### config.mk
export PLATFORM = asap7
export DESIGN_NAME = fetch_stage
export DESIGN_NICKNAME = d
export VERILOG_FILES = /design/src/rtl/fetch_stage_pkg.sv /design/src/rtl/fetch_stage_if_id_reg.sv /design/src/rtl/fetch_stage.sv
export SDC_FILE = /design/constraint.sdc
export NUM_CORES = 1
export LEC_CHECK = 0
export ABC_AREA = 1
export BUFFER_PORTS_ARGS = -buffer_cell BUFx2_ASAP7_75t_R
export CORE_UTILIZATION = 50
export CORNER = BC
export DETAILED_ROUTE_END_ITERATION = 8
export GPL_TIMING_DRIVEN = 0
export PLACE_DENSITY = 0.82
export SYNTH_ARGS = -nofsm -noshare
export SYNTH_HDL_FRONTEND = slang
export SYNTH_HIERARCHICAL = 1
export SYNTH_MINIMUM_KEEP_SIZE = 0
export SYNTH_SLANG_ARGS = --single-unit
### constraint.sdc
# times in ps, capacitances in fF
create_clock -name clk -period 800 [get_ports clk]
set_clock_uncertainty 10 [all_clocks]
set_input_delay 80 -clock clk [delete_from_list [all_inputs] [get_ports clk]]
set_output_delay 80 -clock clk [all_outputs]
set_load 2 [all_outputs]
### src/rtl/fetch_stage_pkg.sv
// -----------------------------------------------------------------------------
// fetch_stage_pkg
//
// Shared definitions for the instruction fetch stage: datapath widths, reset
// and bubble constants, the fetch FSM state encoding, the IF/ID register
// command encoding and the packet type that travels from fetch into IF/ID.
// -----------------------------------------------------------------------------
package fetch_stage_pkg;

  localparam int INSTR_W = 16;
  localparam int ADDR_W  = 16;

  localparam logic [ADDR_W-1:0]  RESET_PC = 16'h0000;
  localparam logic [INSTR_W-1:0] NOP      = 16'h0000;

  // Fetch FSM states.
  //   S_REQ     : a request to imem is outstanding at the current PC
  //   S_HOLD    : a response arrived during a stall and is parked in the skid
  //   S_DISCARD : the outstanding request was squashed by a redirect; its
  //               response must be swallowed before fetching the new target
  typedef enum logic [1:0] {
    S_REQ     = 2'd0,
    S_HOLD    = 2'd1,
    S_DISCARD = 2'd2
  } fetch_state_e;

  // IF/ID register commands.
  typedef enum logic [1:0] {
    IFID_HOLD  = 2'd0,
    IFID_LOAD  = 2'd1,
    IFID_FLUSH = 2'd2
  } ifid_op_e;

  // One fetched instruction together with the address it came from.
  typedef struct packed {
    logic [ADDR_W-1:0]  pc;
    logic [INSTR_W-1:0] ir;
  } fetch_pkt_t;

  // Sequential successor of a PC; wraps modulo 2^ADDR_W.
  function automatic logic [ADDR_W-1:0] pc_inc(input logic [ADDR_W-1:0] pc);
    return pc + ADDR_W'(2);
  endfunction

  // Instructions are halfword aligned, so bit 0 of any target is dropped.
  function automatic logic [ADDR_W-1:0] pc_align(input logic [ADDR_W-1:0] pc);
    return pc & ~ADDR_W'(1);
  endfunction

endpackage

### src/rtl/fetch_stage_if_id_reg.sv
// -----------------------------------------------------------------------------
// if_id_reg
//
// IF/ID pipeline register between fetch and decode. It holds one instruction,
// its address, its sequential successor address and a valid flag.
//
// Ports
//   clk        : clock, rising edge
//   reset      : asynchronous, active-high; clears every field
//   op         : IFID_LOAD loads load_pkt, IFID_FLUSH turns the entry into a
//                NOP bubble, IFID_HOLD keeps the current contents
//   load_pkt   : instruction and PC to capture on IFID_LOAD
//   pc_out     : PC of the held instruction
//   ir_out     : held instruction word (NOP when flushed)
//   pcp2_out   : pc_out + 2, wrapping at 2^16
//   valid_out  : entry holds a real instruction
// -----------------------------------------------------------------------------
module if_id_reg
  import fetch_stage_pkg::*;
(
  input  logic               clk,
  input  logic               reset,
  input  ifid_op_e           op,
  input  fetch_pkt_t         load_pkt,
  output logic [ADDR_W-1:0]  pc_out,
  output logic [INSTR_W-1:0] ir_out,
  output logic [ADDR_W-1:0]  pcp2_out,
  output logic               valid_out
);

  // NOTE: state is updated only with non-blocking assignments inside a
  // clocked block; the reset branch sits in the same block and its edge is in
  // the sensitivity list so clearing happens without waiting for a clock.
  always_ff @(posedge clk or posedge reset) begin
    if (reset) begin
      pc_out    <= '0;
      ir_out    <= NOP;
      pcp2_out  <= '0;
      valid_out <= 1'b0;
    end else begin
      case (op)
        IFID_LOAD: begin
          pc_out    <= load_pkt.pc;
          ir_out    <= load_pkt.ir;
          pcp2_out  <= pc_inc(load_pkt.pc);
          valid_out <= 1'b1;
        end
        IFID_FLUSH: begin
          // The PC fields are left alone; decode ignores them when invalid.
          ir_out    <= NOP;
          valid_out <= 1'b0;
        end
        default: ;
      endcase
    end
  end

endmodule

### src/rtl/fetch_stage.sv
// -----------------------------------------------------------------------------
// fetch_stage
//
// Instruction fetch stage. Owns the PC and a three-state fetch FSM that keeps
// at most one imem request outstanding, parks a response that arrives during a
// decode stall in a one-entry skid buffer, and swallows the response of a
// request squashed by a redirect. Fetched instructions are handed to decode
// through the if_id_reg sub-module.
//
// Ports
//   clk        : clock, rising edge
//   reset      : asynchronous, active-high
//   jump       : redirect from decode, active low (0 = taken)
//   new_pc     : redirect target; bit 0 is ignored
//   stall      : 1 freezes PC and IF/ID (a redirect still wins)
//   imem_addr  : fetch address, stable while a request is outstanding
//   imem_req   : fetch request, held until imem_ready; 0 during reset
//   imem_ready : response strobe, imem_rdata valid when 1
//   imem_rdata : instruction word returned by imem
//   pc_out     : IF/ID PC
//   ir_out     : IF/ID instruction
//   OPCP2      : IF/ID PC + 2
//   valid_out  : IF/ID holds a real instruction
// -----------------------------------------------------------------------------
module fetch_stage
  import fetch_stage_pkg::*;
(
  input  logic               clk,
  input  logic               reset,
  input  logic               jump,
  input  logic [ADDR_W-1:0]  new_pc,
  input  logic               stall,
  output logic [ADDR_W-1:0]  imem_addr,
  output logic               imem_req,
  input  logic               imem_ready,
  input  logic [INSTR_W-1:0] imem_rdata,
  output logic [ADDR_W-1:0]  pc_out,
  output logic [INSTR_W-1:0] ir_out,
  output logic [ADDR_W-1:0]  OPCP2,
  output logic               valid_out
);

  fetch_state_e      state_q,   state_d;
  logic [ADDR_W-1:0] pc_q,      pc_d;
  // Address of a squashed request; imem still expects it on imem_addr until
  // the response comes back, while pc_q already points at the new target.
  logic [ADDR_W-1:0] stale_q,   stale_d;
  fetch_pkt_t        skid_q,    skid_d;

  ifid_op_e          ifid_op;
  fetch_pkt_t        ifid_pkt;

  logic              taken;
  assign taken = ~jump;

  // ---------------------------------------------------------------------------
  // State registers
  // ---------------------------------------------------------------------------
  always_ff @(posedge clk or posedge reset) begin
    if (reset) begin
      state_q <= S_REQ;
      pc_q    <= RESET_PC;
      stale_q <= RESET_PC;
      skid_q  <= '0;
    end else begin
      state_q <= state_d;
      pc_q    <= pc_d;
      stale_q <= stale_d;
      skid_q  <= skid_d;
    end
  end

  // ---------------------------------------------------------------------------
  // Next state, PC, skid and IF/ID control
  // ---------------------------------------------------------------------------
  always_comb begin
    // NOTE: every signal written in this block gets a default first, so no
    // path through the case statement can leave one unassigned and infer a
    // latch.
    state_d   = state_q;
    pc_d      = pc_q;
    stale_d   = stale_q;
    skid_d    = skid_q;
    ifid_op   = IFID_HOLD;
    ifid_pkt  = '{pc: pc_q, ir: imem_rdata};
    imem_req  = 1'b0;
    imem_addr = pc_q;

    case (state_q)
      S_REQ: begin
        imem_req = 1'b1;
        if (taken) begin
          // Redirect beats stall. A response arriving on this edge belongs
          // to the wrong path and is dropped; without one, the request is
          // still in flight and must be drained in S_DISCARD.
          pc_d    = pc_align(new_pc);
          ifid_op = IFID_FLUSH;
          skid_d  = '0;
          if (!imem_ready) begin
            stale_d = pc_q;
            state_d = S_DISCARD;
          end
        end else if (imem_ready) begin
          if (stall) begin
            // Decode cannot accept it yet; park it and keep the PC.
            skid_d  = '{pc: pc_q, ir: imem_rdata};
            state_d = S_HOLD;
          end else begin
            ifid_op = IFID_LOAD;
            pc_d    = pc_inc(pc_q);
          end
        end else if (!stall) begin
          // Decode consumed the held instruction and nothing new arrived:
          // present a bubble rather than repeat it.
          ifid_op = IFID_FLUSH;
        end
      end

      S_HOLD: begin
        if (taken) begin
          pc_d    = pc_align(new_pc);
          ifid_op = IFID_FLUSH;
          skid_d  = '0;
          state_d = S_REQ;
        end else if (!stall) begin
          ifid_op  = IFID_LOAD;
          ifid_pkt = skid_q;
          pc_d     = pc_inc(skid_q.pc);
          skid_d   = '0;
          state_d  = S_REQ;
        end
      end

      S_DISCARD: begin
        // Keep presenting the squashed request so the single outstanding
        // transaction completes cleanly; its data is never used.
        imem_req  = 1'b1;
        imem_addr = stale_q;
        if (taken) begin
          pc_d    = pc_align(new_pc);
          ifid_op = IFID_FLUSH;
        end
        if (imem_ready) begin
          state_d = S_REQ;
        end
      end

      default: begin
        state_d = S_REQ;
      end
    endcase

    // The request is combinational from state, so it is masked explicitly
    // while reset is held.
    if (reset) begin
      imem_req = 1'b0;
    end
  end

  // ---------------------------------------------------------------------------
  // IF/ID pipeline register
  // ---------------------------------------------------------------------------
  if_id_reg u_if_id_reg (
    .clk       (clk),
    .reset     (reset),
    .op        (ifid_op),
    .load_pkt  (ifid_pkt),
    .pc_out    (pc_out),
    .ir_out    (ir_out),
    .pcp2_out  (OPCP2),
    .valid_out (valid_out)
  );

endmodule

==> flow_summary.ini, run 1 <==
[outcome]
status = completed

[clock_tree]
clk_path_buf_depth = 2
numCtsBuffers = 17
postCtsSetupRepairBufs = 0
clock-root-buffer = BUFx4
cts_tree = built
cts_resized = 0
cts_hold_buf = 0
htreeDepth = 4
clk_latency_ps = 63
cts.sink_count = 114
cts.clk_slew.worst_paths_ps = 12

[route]
wire_per_inst_um = 2.08
dr.first_iter.drc_count = 161
avgViaCountPerCell = 7.10
first_pass_iters = 4
remaining_drc_errors = 0
vias = 8817
antenna_left = 0
drt-total-wl_um = 2580

[critical_path]
critPathMaxFanout = 10
startpoint_type = register
reg2reg_depth = 13
cp.arrival_ps = 278
end_kind = output port
crit_required_ps = 710
reg2reg_to = u_if_id_reg/pcp2_out[8]
r2r-start = state_q[1]
ff2ff_setup_slack_ps = 462
critPathKind = register to output port

[floorplanning]
io-pin-count = 103
die_h_um = 17.1
dieWidth_um = 17.1
start_util_pct = 51.0
rows = 55
die_area_um2 = 293
core-area_um2 = 224

[sta]
slew_violations = 0
rsz0062_at_grt = false
finalSetupTns_ps = 0
post-route-period-util_pct = 46.0
setup_violations = 0
max_freq_mhz = 2720
min_period_ps = 368
worst_pin_slew_ps = 122
hold_violations = 0
fin_hold_ws_ps = 21.4
slew_headroom_pct = 61.9

[synth]
ys_seq_area_share_pct = 37.9
yosys.area.top_type_share_pct = 37.9
synth.distinct_cells = 39
synth.avg_cell_area_um2 = 0.129
yosysTopAreaCell = DFFASRHQNx1
syn-instance-count = 885
synth-seq-cells = 114
syn_area_um2 = 114
synthTopCellsByCount = 141 x NOR2x1, 132 x AO21x1, 114 x DFFASRHQNx1, 99 x INVx1, 75 x OAI21x1
synth_ff_type = DFFASRHQNx1
ys_warn_count = 33
yosysMostFrequentCell = NOR2x1
async_reset_ff_share_pct = 100
synthTopCellsByArea = DFFASRHQNx1 38%, NOR2x1 11%, AO21x1 10%

[hold_path]
holdPathEnd = pc_q[11]
hp-class = input port to register
hold_path_depth = 3
min_from = new_pc[11]

[finish]
fin_nets = 1156
fill_cells = 1168
regArea_um2 = 43.2
stdcell_area_um2 = 136
area_growth_syn_to_layout_pct = 19.1
diodes = 0
multi_input_area_um2 = 60.0
final_layout_size_suffix_gt1_share_pct = 23.9

[place]
place_hpwl_um = 2000
placed_area_um2 = 130
place.gp.congestion = 0.605
port-buffer-count = 100

[pwr]
clockPowerShare_pct = 27.9
p_leak_nw = 65.8
intPower_mw = 0.615
p_sw_share_pct = 37.5
ir_drop_v = 0.00232
switchingPower_mw = 0.369
seq_power_share_pct = 31.4
power_density_nw_per_um2 = 7240
finalPower_mw = 0.984
p_comb_share_pct = 40.7

[flow_run]
cap_violations = 0

[global_routing]
grt_pass1_wl_um = 4060
grt_pass1_vias = 7959
grt_max_degree = 49
grt.total_usage_pct = 10.7
grt_overflow = 0
routing by layer:
layer  GRT usage (%)  vias to the layer above  wire (um)
M1                 -                     3287          -
M2              25.2                     4797        897
M3              21.7                      651       1320
M4              2.49                       82        301
M5              2.89                        0         69
M6                 0                        0          0
M7                 0                        -          0
worst max-delay path by stage:
stage               start                       to  slack, ps
3_3_place_gp         jump  u_if_id_reg/pcp2_out[8]        463
3_5_place_dp         jump  u_if_id_reg/pcp2_out[8]        463
5_1_grt        state_q[0]             imem_addr[9]        421
4_1_cts        state_q[0]             imem_addr[5]        433
6_report       state_q[0]            imem_addr[15]        432
2_1_floorplan        jump  u_if_id_reg/pcp2_out[8]        493
critical path, stage by stage, from the launching register on:
cell         delay (ps)
DFFASRHQNx1          42
BUFx6f               19
INVx2                12
NOR2x1               23
INVx1                35
BUFx2                38
NOR2x1               12
AO21x1               18
BUFx2                16
registers in the layout, indices dropped and copies added (netlist names):
signal	count
u_if_id_reg/pcp2_out	15
u_if_id_reg/ir_out	16
skid_q	32
u_if_id_reg/pc_out	16
u_if_id_reg/valid_out	1
pc_q	16
state_q	2
stale_q	16
area by class of cell:
type	count	share of cell area (%)
plain buffers	67	4.42
clock buffers	27	3.79
clock inverters	5	0.311
inverters	105	3.50
multi-input cells	597	44.2
flip-flops and latches	114	31.8
well taps	110	2.36
tie cells	114	3.67
repair buffers	103	5.99
cell families after synthesis:
family          after synthesis  synth area share (%)
simple gates                313                  26.4
compound gates              277                  25.2
buf+inv                     172                  9.42
flops                       114                  37.9
xor+xnor                      7                 0.997
other cells                   2                0.0767
cell usage in the layout, fill, tap and decap left out, types with 2 or more instances in the layout:
| cell type | Yosys | routed |
|---|---|---|
| NOR3x1 | 2 | 2 |
| OA21x2 | 11 | 11 |
| XNOR2x2 | 2 | 2 |
| BUFx8 | 0 | 4 |
| NAND3x1 | 8 | 8 |
| AND2x2 | 27 | 27 |
| AND2x4 | 2 | 2 |
| BUFx2 | 44 | 146 |
| AO32x1 | 2 | 2 |
| BUFx12 | 0 | 4 |
| NAND2x1 | 61 | 61 |
| AOI22x1 | 4 | 4 |
| BUFx12f | 1 | 3 |
| OAI21x1 | 75 | 75 |
| BUFx3 | 11 | 11 |
| INVx4 | 2 | 4 |
| AO21x1 | 132 | 132 |
| INVx2 | 4 | 5 |
| XOR2x2 | 4 | 4 |
| BUFx6f | 10 | 10 |
| OR5x1 | 33 | 33 |
| AO22x1 | 16 | 16 |
| OR2x2 | 2 | 2 |
| BUFx10 | 0 | 16 |
| NAND2x2 | 5 | 5 |
| NOR2x2 | 7 | 7 |
| TIEHIx1 | 2 | 114 |
| DFFASRHQNx1 | 114 | 114 |
| INVx1 | 99 | 98 |
| INVx3 | 0 | 2 |
| NOR2x1 | 141 | 141 |
| AND3x1 | 19 | 19 |
| OR4x1 | 2 | 2 |
| AOI21x1 | 34 | 34 |
power by group through the flow:
stage                     Sequential [mW]  Clock (mW)  Combinational [mW]
final                               0.309       0.274               0.400
after global routing                0.312       0.283               0.418
after CTS                           0.309       0.276               0.400
after detailed placement            0.312           0               0.399
after global placement              0.312           0               0.394
after floorplan                     0.306           0               0.317
stage by stage:
step           setup WS (ps)  utilization, %  instances
5_1_grt                  421            60.7       1242
3_5_place_dp             463            58.0       1208
6_report                 432            60.7       1242
2_1_floorplan            493               -        997
3_3_place_gp             463            57.9       1207
4_1_cts                  433            60.5       1240
Power figures use the tool's default switching activity.
==> inputs of run 2 (changes only) <==
PLACE_DENSITY = 0.84   (was 0.82)
clock period = 312 ps   (was 800 ps; I/O delays follow)
==> flow_summary.ini, run 2 (synthesized netlist as in run 1, its figures left out) <==
[global_routing]
grt_overflow = 0
grt_pass1_wl_um = 4200
grt_max_degree = 49
grt.total_usage_pct = 11.0
grt_pass1_vias = 8595

[place]
place_hpwl_um = 1980
place.gp.congestion = 0.588
port-buffer-count = 100
post-place-ws_ps = -10.9
dp_cells = 1208

[finish]
fin_nets = 1222
final_util_pct = 62.7
regMostFlops = skid_q
diodes = 0
finalNonFillerCells = 1305
final_common_cell = BUFx2
area_growth_syn_to_layout_pct = 23.0
largest_reg_flops = 32
final_layout_size_suffix_gt1_share_pct = 28.5
fill_cells = 1142
layout_common_cells = 205 x BUFx2, 140 x NOR2x1, 129 x AO21x1

[route]
drt-total-wl_um = 2620
wire_per_inst_um = 2.01
remaining_drc_errors = 0
antenna_left = 0
vias = 9051
avgViaCountPerCell = 6.94
dr.first_iter.drc_count = 162
first_pass_iters = 4

[clock_tree]
cts.clk_slew.worst_paths_ps = 11
numCtsBuffers = 17
htreeDepth = 4
clk_path_buf_depth = 2
cts_tree = built
clk_latency_ps = 62
cts.sink_count = 114
clock-root-buffer = BUFx4

[sta]
rsz0062_at_grt = false
worst_pin_slew_ps = 120
max_freq_mhz = 3300
post-route-period-util_pct = 97.1
setup_violations = 0
min_period_ps = 303
hold_violations = 0
finalSetupTns_ps = 0
slew_violations = 0
slew_headroom_pct = 62.6
fin_hold_ws_ps = 1.84
finalWorstSetupSlack_ps = 9.07

[pwr]
p_leak_nw = 68.6
ir_drop_v = 0.00586
power_density_nw_per_um2 = 17800

[critical_path]
critPathMaxFanout = 10
cp.arrival_ps = 262
critPathKind = register to output port
crit_required_ps = 271
end_kind = output port
startpoint_type = register

[floorplanning]
start_util_pct = 51.0
die_h_um = 17.1
rows = 55
die_area_um2 = 293
dieWidth_um = 17.1
core-area_um2 = 224
io-pin-count = 103

[outcome]
status = completed

[flow_run]
cap_violations = 0

[hold_path]
hp-class = input port to register
[run 2: changes by cell type in the layout (fill, tap and decap cells not counted), moves of 2 or more]
| cell | before | now |
|---|---|---|
| INVx4 | 4 | 6 |
| BUFx12 | 4 | 2 |
| BUFx2 | 146 | 205 |
| AO21x2 | 0 | 3 |
| BUFx3 | 11 | 15 |
| AO21x1 | 132 | 129 |
[run 2: final timing paths]
kind | from | slack (ps) | cells after the start | endpoint
setup / recovery | state_q[0] | 9 | 8 | imem_addr[12]
hold / removal | imem_rdata[4] | 2 | 4 | u_if_id_reg/ir_out[4]
setup reg to reg | state_q[1] | 13 | 12 | u_if_id_reg/pcp2_out[6]
hold reg to reg | skid_q[15] | 28 | 1 | skid_q[15]
max in group asynchronous | reset | 199 | 6 | pc_q[13]
min in group asynchronous | reset | 3 | 4 | u_if_id_reg/pcp2_out[2]
[run 2: cell type report]
| cell class | instances | area [um2] | share of cell area, % |
|---|---|---|---|
| multi-input cells | 597 | 60.2 | 42.9 |
| flip-flops and latches | 114 | 43.2 | 30.8 |
| repair buffers | 170 | 13.0 | 9.29 |
| plain buffers | 66 | 5.96 | 4.25 |
| tie cells | 114 | 4.99 | 3.55 |
| inverters | 105 | 4.78 | 3.41 |
| clock buffers | 22 | 4.36 | 3.11 |
| well taps | 110 | 3.21 | 2.29 |
| clock inverters | 7 | 0.598 | 0.426 |
[run 2: metrics by stage]
step	total power [mW]	instance area, um2
2_1_floorplan	1.60	119
3_3_place_gp	1.81	129
3_5_place_dp	1.82	130
4_1_cts	2.49	139
5_1_grt	2.57	140
6_report	2.49	140
[run 2: critical path, stage by stage (launching register included)]
cell and delay (ps):
DFFASRHQNx1 42, BUFx6f 19, INVx2 12, NOR2x1 26, INVx3 21, BUFx2 32, NOR2x1 11, AO21x1 18
BUFx2 16
[run 2: power breakdown]
part           switching, mW  internal, mW  total [mW]
Combinational          0.587         0.469        1.06
Clock                  0.244         0.401       0.645
Sequential             0.127         0.667       0.793
Total                  0.958          1.54        2.49
[run 2: layer usage]
layer,global-route usage [%],wire (um)
M7,0,0
M6,0,0
M5,3.39,84
M4,2.41,294
M3,22.7,1360
M2,25.0,887
[run 2: timing repair]
item / CTS / global route
pin swaps: 2 / 5
hold endpoints to repair: 73 / 12
setup buffers: 1 / 4
resized for setup: 4 / 5
setup endpoints to repair: 26 / 24
hold buffers: 58 / 4
==> inputs of run 3 (changes only) <==
ABC_AREA = unset   (was 1)
PLACE_DENSITY = 0.82   (was 0.84)
clock period = 390 ps   (was 312 ps; I/O delays follow)
==> flow_summary.ini, run 3 <==
[sta]
min_period_ps = 347
worst_pin_slew_ps = 98.0
post-route-period-util_pct = 88.9
finalSetupTns_ps = 0
setup_violations = 0
slew_violations = 0
max_freq_mhz = 2880
hold_violations = 0
rsz0062_at_grt = false
fin_hold_ws_ps = 2.48
finalWorstSetupSlack_ps = 43.3
slew_headroom_pct = 69.4

[clock_tree]
htreeDepth = 4
clk_path_buf_depth = 2
cts.sink_count = 114
cts.clk_slew.worst_paths_ps = 11
cts_resized = 0
numCtsBuffers = 17
clock-root-buffer = BUFx4
clk_latency_ps = 62
postCtsSetupRepairBufs = 0
cts_tree = built
cts_hold_buf = 48

[critical_path]
critPathKind = register to register
cp.arrival_ps = 382
slowest_stage = DFFASRHQNx1
end_kind = register
critPathMaxFanout = 10
crit_required_ps = 426
startpoint_type = register
slowest_delay_ps = 48
worstPathCellList = INVx1 > AND3x1 > AND2x2 > BUFx2 > OA21x2 > AND4x1 > BUFx6f > AND5x2 > OR3x1 > AND4x2

[finish]
fin_nets = 1018
final_layout_size_suffix_gt1_share_pct = 37.1
area_growth_syn_to_layout_pct = 25.2
final_common_cell = BUFx2
diodes = 0
largest_reg_flops = 32
regMostFlops = skid_q
stdcell_area_um2 = 123
fill_cells = 982
layout_common_cells = 203 x BUFx2, 114 x DFFASRHQNx1, 114 x TIEHIx1

[synth]
synth_comb_area_leader = compound AO/OA/AOI/OAI gates
syn-instance-count = 698
yosysMostFrequentCell = DFFASRHQNx1
synth_ff_type = DFFASRHQNx1
yosys.area_share.simple_pct = 14.7
synth-compound-area-share_pct = 29.5
async_reset_ff_share_pct = 100
synth_fa_ha_area_share_pct = 0.133
ys_warn_count = 33
synthTopCellsByArea = DFFASRHQNx1 44%, OA21x2 6.1%, AO21x1 5.1%
ys_seq_area_share_pct = 43.8
synth.avg_cell_area_um2 = 0.141
yosysTopAreaCell = DFFASRHQNx1
syn_area_um2 = 98.6
synth-seq-cells = 114
synthXorXnorAreaFrac_pct = 2.96
synth.distinct_cells = 42
synthTopCellsByCount = 114 x DFFASRHQNx1, 85 x INVx1, 59 x OA21x2, 58 x AO21x1, 54 x AND3x1
yosys.area.top_type_share_pct = 43.8

[global_routing]
grt.total_usage_pct = 10.8
grt_pass1_wl_um = 3610
grt_pass1_vias = 7109
grt_max_degree = 49
grt_overflow = 0

[pwr]
p_leak_nw = 60.5
p_comb_share_pct = 35.0
seq_power_share_pct = 31.8
ir_drop_v = 0.00369
clockPowerShare_pct = 33.2
intPower_mw = 1.09
power_density_nw_per_um2 = 13100
p_sw_share_pct = 32.7
switchingPower_mw = 0.528

[flow_run]
cap_violations = 0

[route]
antenna_left = 0
wire_per_inst_um = 2.10
remaining_drc_errors = 0
dr.first_iter.drc_count = 212
avgViaCountPerCell = 7.21
drt-total-wl_um = 2300
first_pass_iters = 4
vias = 7891

[floorplanning]
dieWidth_um = 16.0
start_util_pct = 51.2
die_area_um2 = 257
rows = 51
io-pin-count = 103
core-area_um2 = 193
die_h_um = 16.0

[place]
place_hpwl_um = 1670
placed_area_um2 = 114
place.gp.congestion = 0.579
post-place-ws_ps = 52.4
port-buffer-count = 100

[outcome]
status = completed

[hold_path]
hp-class = input port to async pin
==> run 3: cell count changes in the layout (fill, tap and decap cells not counted), sizes merged, moves of 24 or more <==
cell and change:
NOR2 -143, OAI21 -57, AND3 +35, OA21 +48, AO21 -73, OR5 -29
AO32 +24, NAND2 -31
==> run 3: power by group through the flow <==
stage          clock [mW]  sequential, mW  combinational (mW)
2_1_floorplan           0           0.516               0.426
3_3_place_gp            0           0.520               0.544
3_5_place_dp            0           0.521               0.551
4_1_cts             0.538           0.514               0.563
5_1_grt             0.554           0.517               0.592
6_report            0.537           0.513               0.566
==> run 3: worst paths after layout <==
path / start / to / slack (ps) / cells past startpoint
max: state_q[0] / u_if_id_reg/pcp2_out[15] / 43 / 10
min: reset / u_if_id_reg/ir_out[11] / 2 / 4
max reg2reg: state_q[0] / u_if_id_reg/pcp2_out[15] / 43 / 10
min reg2reg: u_if_id_reg/pcp2_out[8] / u_if_id_reg/pcp2_out[8] / 30 / 1
max in group asynchronous: reset / pc_q[0] / 275 / 6
min in group clk: new_pc[15] / pc_q[15] / 6 / 4
==> run 3: area by class of cell <==
class | instances | area [um2] | share of cell area [%]
Clock inverter | 7 | 0.525 | 0.425
Tap cell | 102 | 2.97 | 2.41
Clock buffer | 24 | 4.72 | 3.83
Timing Repair Buffer | 152 | 11.7 | 9.49
Sequential cell | 114 | 43.2 | 35.0
Multi-Input combinational cell | 434 | 46.5 | 37.7
Tie cell | 114 | 4.99 | 4.04
Buffer | 63 | 5.00 | 4.05
Inverter | 85 | 3.73 | 3.02
==> run 3: worst max-delay path: cells and delay by family (launching register included) <==
family / cells / cell delay [ps]
simple gates: 6 / 165
compound gates: 1 / 29
flops: 1 / 48
buf+inv: 3 / 71
==> run 3: layer usage <==
metal	wire length, um	track usage, %	vias up
M1	-	-	2893
M2	778	25.2	4265
M3	1150	21.6	659
M4	301	3.31	74
M5	69	2.89	0
M6	0	0	0
M7	0	0	-
==> run 3: stage by stage <==
step	std cells	utilization (%)	total power, mW
after floorplan	810	-	0.942
after global placement	1012	59.1	1.06
after detailed placement	1013	59.2	1.07
after CTS	1092	63.8	1.61
after global routing	1095	64.1	1.66
final	1095	64.1	1.62
==> run 3: kinds of logic (layout without fill, tap and decap cells) <==
logic type,count (synthesis),after routing
DFF,114,114
AOI/OAI and AO/OA,259,259
other,2,114
buffers and inverters,148,331
adders and majority gates,1,1
and+or+nand+nor,156,156
xor gates and xnor gates,18,18
